===== src/rtl/slot_pkg.sv =====
// Shared types and constants for the slot machine judge.
// Symbols run 0..4; symbol 4 is the jackpot face.
package slot_pkg;

  localparam int SYM_W = 3;
  localparam logic [SYM_W-1:0] SYM_MAX = 3'b100;

  typedef enum logic [3:0] {
    ST_IDLE,
    ST_SPIN3,
    ST_CAP0,
    ST_SPIN2,
    ST_CAP1,
    ST_SPIN1,
    ST_CAP2,
    ST_JUDGE,
    ST_PAY
  } state_t;

  localparam logic [1:0] WIN_NONE   = 2'b00;
  localparam logic [1:0] WIN_PAIR   = 2'b01;
  localparam logic [1:0] WIN_TRIPLE = 2'b10;
  localparam logic [1:0] WIN_JACK   = 2'b11;

endpackage


===== src/rtl/btn_edge.sv =====
// Active-low button press detector.
// One register holds the previous level; press = was released, now low.
module btn_edge (
  input  logic clk,
  input  logic clrb,
  input  logic btn_n,
  output logic press
);

  logic prev;

  always_ff @(posedge clk or negedge clrb) begin
    if (!clrb) prev <= 1'b1;
    else       prev <= btn_n;
  end

  assign press = prev & ~btn_n;

endmodule


===== src/rtl/slot_judge.sv =====
// Reel run control, symbol capture, grading and credit keeping
// for a three-reel slot machine.
module slot_judge
  import slot_pkg::*;
#(
  parameter int CREDIT_W    = 8,
  parameter int INIT_CREDIT = 3,
  parameter int BET         = 1,
  parameter int PAY_PAIR    = 1,
  parameter int PAY_TRIPLE  = 5,
  parameter int PAY_JACK    = 20
) (
  input  logic                clk,
  input  logic                clrb,
  input  logic                coin_n,
  input  logic                start_n,
  input  logic                stop_n,
  input  logic [SYM_W-1:0]    reel0,
  input  logic [SYM_W-1:0]    reel1,
  input  logic [SYM_W-1:0]    reel2,
  output logic [2:0]          run_n,
  output logic [SYM_W-1:0]    hold0,
  output logic [SYM_W-1:0]    hold1,
  output logic [SYM_W-1:0]    hold2,
  output logic [CREDIT_W-1:0] credit,
  output logic [1:0]          win,
  output logic                busy
);

  localparam logic [31:0] CMAX =
    32'((64'd1 << CREDIT_W) - 64'd1);
  localparam logic [31:0] BET_W = 32'(BET);
  localparam logic [31:0] P_PAIR = 32'(PAY_PAIR);
  localparam logic [31:0] P_TRI = 32'(PAY_TRIPLE);
  localparam logic [31:0] P_JACK = 32'(PAY_JACK);
  localparam logic [CREDIT_W-1:0] CR_INIT =
    CREDIT_W'(INIT_CREDIT);
  localparam logic [CREDIT_W-1:0] CR_SAT =
    CMAX[CREDIT_W-1:0];

  logic coin_ev;
  logic start_ev;
  logic stop_ev;

  btn_edge u_coin (
    .clk   (clk),
    .clrb  (clrb),
    .btn_n (coin_n),
    .press (coin_ev)
  );

  btn_edge u_start (
    .clk   (clk),
    .clrb  (clrb),
    .btn_n (start_n),
    .press (start_ev)
  );

  btn_edge u_stop (
    .clk   (clk),
    .clrb  (clrb),
    .btn_n (stop_n),
    .press (stop_ev)
  );

  state_t               state;
  state_t               state_d;
  logic [2:0]           run_d;
  logic [SYM_W-1:0]     h0_d;
  logic [SYM_W-1:0]     h1_d;
  logic [SYM_W-1:0]     h2_d;
  logic [1:0]           win_d;
  logic [CREDIT_W-1:0]  credit_d;
  logic                 accept;
  logic [31:0]          pay;
  logic [31:0]          base;
  logic [31:0]          sum;

  // Out-of-range symbols never count toward a match.
  logic m01;
  logic m12;
  logic m02;
  logic [1:0] grade;

  always_comb begin
    m01 = (hold0 == hold1) && (hold0 <= SYM_MAX);
    m12 = (hold1 == hold2) && (hold1 <= SYM_MAX);
    m02 = (hold0 == hold2) && (hold0 <= SYM_MAX);
    if (m01 && m12 && hold0 == SYM_MAX)
      grade = WIN_JACK;
    else if (m01 && m12)
      grade = WIN_TRIPLE;
    else if (m01 || m12 || m02)
      grade = WIN_PAIR;
    else
      grade = WIN_NONE;
  end

  always_comb begin
    state_d = state;
    run_d   = run_n;
    h0_d    = hold0;
    h1_d    = hold1;
    h2_d    = hold2;
    win_d   = win;
    accept  = 1'b0;
    pay     = 32'd0;
    unique case (state)
      ST_IDLE: begin
        if (start_ev && 32'(credit) >= BET_W) begin
          accept  = 1'b1;
          win_d   = WIN_NONE;
          run_d   = 3'b000;
          state_d = ST_SPIN3;
        end
      end
      ST_SPIN3: begin
        if (stop_ev) begin
          run_d[0] = 1'b1;
          state_d  = ST_CAP0;
        end
      end
      ST_CAP0: begin
        h0_d    = reel0;
        state_d = ST_SPIN2;
      end
      ST_SPIN2: begin
        if (stop_ev) begin
          run_d[1] = 1'b1;
          state_d  = ST_CAP1;
        end
      end
      ST_CAP1: begin
        h1_d    = reel1;
        state_d = ST_SPIN1;
      end
      ST_SPIN1: begin
        if (stop_ev) begin
          run_d[2] = 1'b1;
          state_d  = ST_CAP2;
        end
      end
      ST_CAP2: begin
        h2_d    = reel2;
        state_d = ST_JUDGE;
      end
      ST_JUDGE: begin
        win_d   = grade;
        state_d = ST_PAY;
      end
      ST_PAY: begin
        unique case (win)
          WIN_PAIR:   pay = P_PAIR;
          WIN_TRIPLE: pay = P_TRI;
          WIN_JACK:   pay = P_JACK;
          default:    pay = 32'd0;
        endcase
        state_d = ST_IDLE;
      end
      default: state_d = ST_IDLE;
    endcase
  end

  // Bet is checked against pre-coin credit; additions saturate.
  always_comb begin
    base = 32'(credit) - (accept ? BET_W : 32'd0);
    sum  = base + 32'(coin_ev) + pay;
    if (sum > CMAX) credit_d = CR_SAT;
    else            credit_d = sum[CREDIT_W-1:0];
  end

  always_ff @(posedge clk or negedge clrb) begin
    if (!clrb) begin
      state  <= ST_IDLE;
      run_n  <= 3'b111;
      hold0  <= SYM_MAX;
      hold1  <= SYM_MAX;
      hold2  <= SYM_MAX;
      credit <= CR_INIT;
      win    <= WIN_NONE;
    end else begin
      state  <= state_d;
      run_n  <= run_d;
      hold0  <= h0_d;
      hold1  <= h1_d;
      hold2  <= h2_d;
      credit <= credit_d;
      win    <= win_d;
    end
  end

  assign busy = (state != ST_IDLE);

endmodule


===== config.mk =====
export PLATFORM = ihp-sg13g2
export DESIGN_NAME = slot_judge
export DESIGN_NICKNAME = d
export VERILOG_FILES = /design/src/rtl/slot_pkg.sv /design/src/rtl/btn_edge.sv /design/src/rtl/slot_judge.sv
export SDC_FILE = /design/constraint.sdc
export NUM_CORES = 1
export LEC_CHECK = 0
export ABC_AREA = 1
export BUFFER_PORTS_ARGS = -buffer_cell sg13g2_buf_4
export CAP_MARGIN = 15
export CORE_MARGIN = 20
export CORE_UTILIZATION = 25
export DETAILED_ROUTE_END_ITERATION = 7
export MAX_ROUTING_LAYER = Metal4
export PLACE_DENSITY = 0.52
export SKIP_CTS_REPAIR_TIMING = 1
export SLEW_MARGIN = 30
export SYNTH_ARGS = -nofsm -noshare
export SYNTH_HDL_FRONTEND = slang
export SYNTH_HIERARCHICAL = 1
export SYNTH_SLANG_ARGS = --single-unit

===== constraint.sdc =====
create_clock -name clk -period 2 [get_ports clk]
set_input_delay 0.6 -clock clk [delete_from_list [all_inputs] [get_ports clk]]
set_output_delay 0.6 -clock clk [all_outputs]
set_load 0.005 [all_outputs]

---- Word-level counts from Yosys, hierarchy flattened ----
Index checks and enable logic that the tools add are counted.
word-level totals
  flip-flop bits (word level) ............. 29
  latch bits .............................. 0
  bits in writable memories ............... 0
  ROM bits ................................ 0
  memories kept ........................... 0
operators by class
  add/subtract/negate cells ............... 3
  multiply operators ...................... 0
  div/mod/pow operators ................... 0
  order comparisons ....................... 4
  equal/unequal tests ..................... 19
  shifts and indexed selects .............. 0
  muxes and demuxes ....................... 21
  bitwise operators ....................... 6
  reduce and logical (&&, ||, !) cells .... 19
operator list
  cell                                                                                  number
  32-bit adder                                                                          1
  32-bit by 8-bit > comparator with 1-bit output (second input constant)                1
  4-bit one-hot mux with 8 select lines                                                 1
  4-bit by 3-bit == test with 1-bit output (second input constant)                      4
  4-bit 2-to-1 mux                                                                      4
  5-bit one-hot mux with 3 select lines                                                 1
  9-bit by 2-bit adder with 10-bit output                                               1
  3-bit == test                                                                         3
  3-bit AND reduction                                                                   3
  8-bit by 1-bit subtractor with 9-bit output                                           1
  4-bit by 2-bit == test with 1-bit output (second input constant)                      2
  8-bit by 1-bit greater-or-equal comparator with 1-bit output (second input constant)  1
  8-bit 2-to-1 mux                                                                      1
  2-bit != test (second input constant)                                                 4
  2-bit nonzero test                                                                    4
  3-bit less-or-equal comparator (second input constant)                                2
  1-bit logical AND                                                                     6
  2-bit 2-to-1 mux                                                                      3
  1-bit one-hot mux with 2 select lines                                                 3
  1-bit 2-to-1 mux                                                                      5
  5-bit 2-to-1 mux                                                                      1
  2-bit == test (second input constant)                                                 2
  4-bit by 1-bit == test with 1-bit output (second input constant)                      1
  4-bit == test (second input constant)                                                 1
  other kinds (11)                                                                      16

---- Longest topological paths before layout ----
Gate-level depths: netlist of run 1.
  depth in word-level cells ............... 11
  depth in mapped cells ................... 19
  depth with buffers taken out ............ 18

---- Cells and area by module ----
The synthesis of run 1 kept the hierarchy.
modules (own cells, without submodules)
  module      instances  cells an instance  area an instance (µm²)  sequential area each (µm²)
  slot_judge  1          224                3051.7                  1273.7
  btn_edge    3          3                  65.3                    49.0

---- Worst setup path before layout of run 1 ----
Ideal clock, no wire load.
  kind .................................... input to register
  from .................................... in start_n
  to ...................................... reg credit[7]
  setup time .............................. 119 ps
  data arrival time ....................... 1839 ps
  slack ................................... 41 ps
  stages .................................. 12
  cell sequence ........................... nor2_2 inv_1 nor3_2 nand4_1 nand2_2 nand4_1 inv_2 nand3b_1 and2_1 nand3_1 nand2_2 or2_1
on the way
  longest elaborated chain between the ends .. 11
RTL lines
  element                                          line               RTL
  start, declared                                  slot_judge.sv:16   input logic start_n,
  1-bit inverter (*)                               btn_edge.sv:17     assign press = prev & ~btn_n;
  1-bit AND (*)                                    btn_edge.sv:17
  1-bit logical AND (*)                            slot_judge.sv:110  if (start_ev && 32'(credit) >= BET_W) begin
  1-bit 2-to-1 mux (*)                             slot_judge.sv:110
  1-bit 2-to-1 mux (*)                             slot_judge.sv:108  unique case (state)
  1-bit 2-to-1 mux (*)                             slot_judge.sv:166  base = 32'(credit) - (accept ? BET_W : 32'd0);
  8-bit by 1-bit subtractor with 9-bit output (*)  slot_judge.sv:166
  9-bit by 2-bit adder with 10-bit output (*)      slot_judge.sv:167  sum = base + 32'(coin_ev) + pay;
  32-bit adder (*)                                 slot_judge.sv:167
  32-bit by 8-bit > comparator with 1-bit output   slot_judge.sv:168  if (sum > CMAX) credit_d = CR_SAT;
  8-bit 2-to-1 mux (*)                             slot_judge.sv:168
  via credit_d[7]                                  slot_judge.sv:73   logic [CREDIT_W-1:0] credit_d;
  end signal, assigned                             slot_judge.sv:187  credit <= credit_d;
  end, declared                                    slot_judge.sv:25   output logic [CREDIT_W-1:0] credit,
Mark *: on every way through the listed nets, which the timed path passes. The rest lies on a longest branch.
A chain may end at the register's enable or synchronous reset.

---- Worst setup path after layout of run 1 ----
  from .................................... in start_n
  to ...................................... reg credit[2]
on the way
  longest elaborated chain between the ends .. 11
RTL lines
  element                                          line               RTL
  1-bit inverter (*)                               btn_edge.sv:17
  1-bit AND (*)                                    btn_edge.sv:17
  via start_ev                                     slot_judge.sv:42   logic start_ev;
  1-bit logical AND (*)                            slot_judge.sv:110
  1-bit 2-to-1 mux (*)                             slot_judge.sv:110
  1-bit 2-to-1 mux (*)                             slot_judge.sv:108
  1-bit 2-to-1 mux (*)                             slot_judge.sv:166
  8-bit by 1-bit subtractor with 9-bit output (*)  slot_judge.sv:166
  9-bit by 2-bit adder with 10-bit output (*)      slot_judge.sv:167
  32-bit adder (*)                                 slot_judge.sv:167
  32-bit by 8-bit > comparator with 1-bit output   slot_judge.sv:168
  8-bit 2-to-1 mux (*)                             slot_judge.sv:168
  via credit_d[2]                                  slot_judge.sv:73
Marked as above.

==> impl_metrics.toml, run 1 <==
[run_status]
status = "finished, final reports clean"

[sta]
setup_ws_ns = 0.106
drv_fanout = 0
slew_viol_final = 0
finalCritPeriodShare = 0.947
worst_pin_slew_ns = 0.241
hold_viol = 0
fin_skew_ns = 0.00551
slew_headroom = 0.904
max_freq_ghz = 0.528
finalSetupViolations = 0
fin_crit_ns = 1.89

[setup_path]
cp_max_fo = 5
worstPathRequired_ns = 2.10
r2r-start = "state[3]$_DFFE_PN0P_"
rr_endpoint = "credit[2]$_DFF_PN0_"
start_kind = "primary input"
r2r_setup_slack_ns = 0.15
crit_type = "primary input to register"
cp.arrival_ns = 1.99
worst-r2r-cell-count = 19
cp-end-kind = "register"

[cells_and_area]
areaGrowthSynthToFinish_pct = 30.4
diodes = 0
num-nets-final = 335
drive_gt1_frac = 0.236
design_area_um2 = 4240

[yosys]
yosysMostFrequentCell = "nand2_1"
synth_area_leaders = "dfrbpq_1 (44%), nand2_1 (9.8%), inv_1 (5.2%)"
syn_nets = 247
synth-main-ff-cell = "dfrbpq_1"
synth-seq-cells = 29
yosysWarnings = 6
syn_inst = 233
yosysUniqueCellTypes = 27
synth-seq-area-share = 0.437
netlist_area_um2 = 3250
avgSynthCellArea_um2 = 13.9
yosysTopAreaCell = "dfrbpq_1"
synthTopCellsByCount = "nand2_1 (44), inv_1 (31), dfrbpq_1 (29)"
yosysTopAreaCellShare = 0.437

[floorplan]
core_um2 = 12500
taps = 0
start_util = 0.260
io_pins = 37
die-area_um2 = 23700
die_w_um = 154
die_h_um = 154
row_count = 29

[grt]
grt_overflow = 0
grt_pass1_vias = 1798
grt_pass1_wl_um = 10900
antenna_found_initial = 0
grt_start_max_net_pins = 9
grt_util_all_layers = 0.0577

[detailed_routing]
drtIter0Drc = 89
ant_nets = 0
top_layer = "Metal4"
wl_metal3_um = 3210
wl_per_cell_um = 21.4
vias = 1714
via_per_inst = 5.32
wl_metal2_um = 3640
route.detailed.drc = 0
drt-pass1-iter-count = 4
wl_um = 6910
wl_metal4_um = 57

[job]
drv_cap = 0

[clock_network]
cts.clk_slew.worst_paths_ns = 0.04
insertion_delay_ns = 0.22
cts_buffer_depth = 2
cts_tree = "built"
root_buffer = "buf_4"
numCtsBuffers = 9
cts_num_sinks = 29
h-tree-depth = 3

[pwr]
p_per_area_nw_per_um2 = 637
p_sw_uw = 853
seq_power_share = 0.468
ir_drop_uv = 19400
power.internal_mw = 1.84
p_clk_frac = 0.118
pwr-share-comb = 0.414
p_sw_frac = 0.316
p_leak_nw = 529

[worst_hold_path]
holdPathStages = 2
min_path_type = "register to register"
hold_end = "run_n[1]$_DFFE_PN1P_"
min_from = "run_n[1]$_DFFE_PN1P_"

[place]
io_buffers = 36
dp_slack_ns = -0.151
dp_hpwl_um = 5630
place_congestion = 0.645
post_dp_cell_area_um2 = 4000
## worst max-delay path by stage
| stage | startpoint | endpoint | cells past startpoint |
|---|---|---|---|
| after global placement | start_n | credit[6]$_DFF_PN0_ | 16 |
| after floorplan | start_n | credit[7]$_DFF_PN0_ | 12 |
| after CTS | start_n | credit[2]$_DFF_PN0_ | 18 |
| after detailed placement | start_n | credit[2]$_DFF_PN0_ | 18 |
| after global routing | state[0]$_DFFE_PN0P_ | credit[2]$_DFF_PN0_ | 19 |
| final | start_n | credit[2]$_DFF_PN0_ | 18 |
## metrics by stage
step                      hold WS [ns]  instances  utilization  setup TNS [ns]  power (mW)
final                            0.309        322        0.340               0        2.70
after detailed placement         0.301        301        0.321           -1.04        2.37
after floorplan                  0.279        233            -               0        1.85
after global routing             0.334        322        0.340         -0.0514        2.89
after CTS                        0.312        313        0.333               0        2.70
after global placement           0.297        301        0.321          -0.353        2.36
## layout make-up
| class | count | area, µm² |
|---|---|---|
| Sequential cell | 29 | 1420 |
| Clock inverter | 3 | 16.3 |
| Multi-Input combinational cell | 166 | 1610 |
| Fill cell | 857 | 8230 |
| Inverter | 37 | 218 |
| Timing Repair Buffer | 78 | 836 |
| Clock buffer | 9 | 131 |
## cells in the final DEF, fill, tap and decap left out, types with 2 or more instances in the layout
cell       n
xnor2_1    9
nand2_1   43
nor2_2     9
nand2_2    8
xor2_1     8
a21oi_1   12
dfrbpq_1  27
nor4_1     2
nor2b_1    2
a22oi_1    4
and2_1     2
nand4_1    7
inv_1     33
buf_1     40
o21ai_1   11
inv_2      6
mux2_1     4
nand3_1   18
buf_4     46
dfrbpq_2   2
nor3_1     7
nor2_1    13
## power by group through the flow
| stage | Clock [mW] | Sequential (mW) | Combinational (mW) |
|---|---|---|---|
| 6_report | 0.318 | 1.26 | 1.12 |
| 5_1_grt | 0.352 | 1.29 | 1.25 |
| 4_1_cts | 0.328 | 1.27 | 1.10 |
| 3_5_place_dp | 0 | 1.27 | 1.10 |
| 3_3_place_gp | 0 | 1.27 | 1.08 |
| 2_1_floorplan | 0 | 1.24 | 0.618 |
## logic make-up (layout without fill, tap and decap cells)
group,after synthesis,in the layout,synth area share
mux,4,4,0.0223
flops,29,29,0.437
compound gates,29,29,0.0843
simple gates,116,116,0.311
buf+inv,38,127,0.0693
xor+xnor,17,17,0.0760
## layer usage
metal / vias to the layer above / global-route usage
Metal3: 14 / 0.0697
Metal5: - / -
Metal4: 0 / 0
Metal1: 957 / -
Metal2: 743 / 0.0995
## sequential cells by signal (all words and copies together), names as in the netlist
register and count:
credit 8, hold0 3, hold1 3, hold2 3, run_n 3, state 4
u_coin/prev 1, u_start/prev 1, u_stop/prev 1, win 2
## critical path: stages
cell,delay [ns]
buf_4,0.06
nor2_2,0.09
inv_2,0.05
nor3_2,0.16
buf_1,0.11
nand2_1,0.06
nand2_1,0.05
nand2_2,0.07
nand4_1,0.07
buf_4,0.11
nand3_1,0.09
nand2_2,0.06
nand2_1,0.07
nand2_2,0.05
nand3_1,0.09
nand2_2,0.08
nand2_2,0.08
nand2_1,0.05
(Power assumes the default switching activity.)
==> run 2: changes to the inputs <==
--- a/config.mk
+++ b/config.mk
@@ -5,7 +5,6 @@
 export SDC_FILE = /design/constraint.sdc
 export NUM_CORES = 1
 export LEC_CHECK = 0
-export ABC_AREA = 1
 export BUFFER_PORTS_ARGS = -buffer_cell sg13g2_buf_4
 export CAP_MARGIN = 15
 export CORE_MARGIN = 20
==> constraint.sdc (replaced) <==
create_clock -name clk -period 1.7 [get_ports clk]
set_input_delay 0.51 -clock clk [delete_from_list [all_inputs] [get_ports clk]]
set_output_delay 0.51 -clock clk [all_outputs]
set_load 0.005 [all_outputs]
==> run 2 against run 1 <==
  * The run now ends with setup timing unresolved
  * Cell count increased by 14%
  * Sequential power rose by 16%
  * Utilization up 0.83 points
  * Non-clock buffer count grew 41
  * Clock power increased by 21%
  * Register-to-register slack worse by 0.19 ns
  * Final area rose by 16%
  * Critical path depth is 5 lower
==> impl_metrics.toml, run 2 <==
[run_status]
status = "finished with violations"
violations = "setup timing"

[yosys]
synth-seq-area-share = 0.387
yosysWarnings = 6
yosysTopAreaCell = "dfrbpq_1"
synth-seq-cells = 29
yosysUniqueCellTypes = 32
syn_inst = 248
synth-main-ff-cell = "dfrbpq_1"
synthTopCellsByCount = "dfrbpq_1 (29), o21ai_1 (21), a21oi_1 (19)"
netlist_area_um2 = 3670
syn_nets = 262
yosysMostFrequentCell = "dfrbpq_1"
yosysTopAreaCellShare = 0.387
avgSynthCellArea_um2 = 14.8
synth_area_leaders = "dfrbpq_1 (39%), o21ai_1 (5.2%), a21oi_1 (4.7%)"

[grt]
grt_start_max_net_pins = 9
grt_overflow = 0
antenna_found_initial = 0
grt_util_all_layers = 0.0617
grt_pass1_wl_um = 13000
grt_pass1_vias = 2153

[setup_path]
worst-r2r-cell-count = 13
crit_type = "primary input to register"
start_kind = "primary input"
r2r_setup_slack_ns = -0.04
r2r-start = "state[2]$_DFFE_PN0P_"
cp_max_fo = 5
cp.arrival_ns = 1.87
rr_endpoint = "credit[7]$_DFF_PN0_"
worstPathRequired_ns = 1.79
cp-end-kind = "register"

[detailed_routing]
via_per_inst = 5.64
wl_per_cell_um = 22.4
wl_metal2_um = 4270
drtIter0Drc = 69
route.detailed.drc = 0
vias = 2069
drt-pass1-iter-count = 4
wl_um = 8220
ant_nets = 0
top_layer = "Metal4"
wl_metal4_um = 165
wl_metal3_um = 3790

[cells_and_area]
final_common_cell = "buf_1"
drive_gt1_frac = 0.193
layout_common_cells = "buf_1 (69), buf_4 (44), dfrbpq_1 (28)"
num-nets-final = 380
largest_reg_flops = 8
final_cells = 367
top_register = "credit"
largestRegisters = "credit x8, state x4"
design_area_um2 = 4910
final_util = 0.348
areaGrowthSynthToFinish_pct = 34.0
diodes = 0

[floorplan]
start_util = 0.260
row_count = 31
core_um2 = 14100
die-area_um2 = 26000
die_w_um = 161
die_h_um = 161
taps = 0
io_pins = 37

[place]
place_congestion = 0.594
post_dp_cell_area_um2 = 4640
io_buffers = 36
dp_hpwl_um = 6640
placed_cells = 347

[sta]
finalCritPeriodShare = 1.05
worst_pin_slew_ns = 0.343
drv_fanout = 0
finalSetupTns_ns = -0.451
setup_ws_ns = -0.0773
slew_headroom = 0.863
fin_skew_ns = 0.00704
slew_viol_final = 0
rsz0062_at_grt = "yes"
hold_viol = 0
fin_crit_ns = 1.78
finalSetupViolations = 8
max_freq_ghz = 0.563

[pwr]
ir_drop_uv = 7740
p_per_area_nw_per_um2 = 677
p_sw_frac = 0.319
power.internal_mw = 2.27
p_sw_mw = 1.06
seq_power_share = 0.438
p_leak_nw = 596
p_clk_frac = 0.115
pwr-share-comb = 0.447

[clock_network]
insertion_delay_ns = 0.23
root_buffer = "buf_4"
cts.clk_slew.worst_paths_ns = 0.04
cts_tree = "built"
h-tree-depth = 3
cts_num_sinks = 29
cts_buffer_depth = 2
numCtsBuffers = 9

[worst_hold_path]
min_path_type = "register to register"
min_from = "run_n[0]$_DFFE_PN1P_"
holdPathStages = 2
hold_end = "run_n[0]$_DFFE_PN1P_"

[job]
drv_cap = 0
[run 2: cell count changes in the layout (fill, tap and decap cells not counted), moves of 6 or more]
cell / delta
inv_1: -13
buf_1: +29
o21ai_1: +10
nor2_2: -6
inv_2: -6
nand2_2: -7
buf_2: +13
nor2b_1: +8
a21oi_1: +6
nand2_1: -30
and3_1: +8
[run 2: critical path, stage by stage]
cell and delay (ns):
buf_16 0.06, nor2_2 0.05, nor2b_2 0.11, nand4_1 0.15, o21ai_1 0.18, buf_2 0.13
o21ai_1 0.06, a221oi_1 0.14, buf_2 0.16, buf_1 0.08, and3_1 0.11, o21ai_1 0.07
a21oi_1 0.08
[run 2: worst max-delay path by stage]
stage | start | endpoint
2_1_floorplan | start_n | credit[6]$_DFF_PN0_
3_3_place_gp | start_n | credit[6]$_DFF_PN0_
3_5_place_dp | start_n | credit[5]$_DFF_PN0_
4_1_cts | credit[5]$_DFF_PN0_ | credit[6]$_DFF_PN0_
5_1_grt | start_n | credit[5]$_DFF_PN0_
6_report | start_n | credit[7]$_DFF_PN0_
[run 2: cell type report]
class                   count  area (µm²)
fillers                   949        9200
multi-input cells         190        2070
flip-flops and latches     29        1420
repair buffers            119        1180
clock buffers               9         131
inverters                  17        92.5
clock inverters             3        16.3
[run 2: power by group through the flow]
| stage | sequential [mW] | clock [mW] | combinational (mW) |
|---|---|---|---|
| 4_1_cts | 1.46 | 0.397 | 1.46 |
| 5_1_grt | 1.49 | 0.425 | 1.66 |
| 3_5_place_dp | 1.47 | 0 | 1.46 |
| 3_3_place_gp | 1.47 | 0 | 1.45 |
| 2_1_floorplan | 1.44 | 0 | 0.818 |
| 6_report | 1.46 | 0.384 | 1.49 |
[run 2: cell families (layout without fill, tap and decap cells)]
logic type,count (synthesis),count (layout),synth area share
and+or+nand+nor,108,108,0.287
muxes,9,9,0.0500
DFF,29,29,0.387
AOI/OAI and AO/OA,58,58,0.159
buffers and inverters,29,148,0.0574
xor gates and xnor gates,15,15,0.0594
[run 2: metal layers]
layer / vias up / global-route usage
Metal1: 1146 / -
Metal2: 897 / 0.107
Metal3: 26 / 0.0745
Metal4: 0 / 0
Metal5: - / -
[run 2: per-stage QoR]
stage	total power, mW	hold WS, ns	setup slack [ns]
after floorplan	2.26	0.276	-0.207
after global placement	2.92	0.290	-0.276
after detailed placement	2.92	0.293	-0.313
after CTS	3.32	0.305	-0.0877
after global routing	3.57	0.345	-0.194
final	3.33	0.303	-0.0773
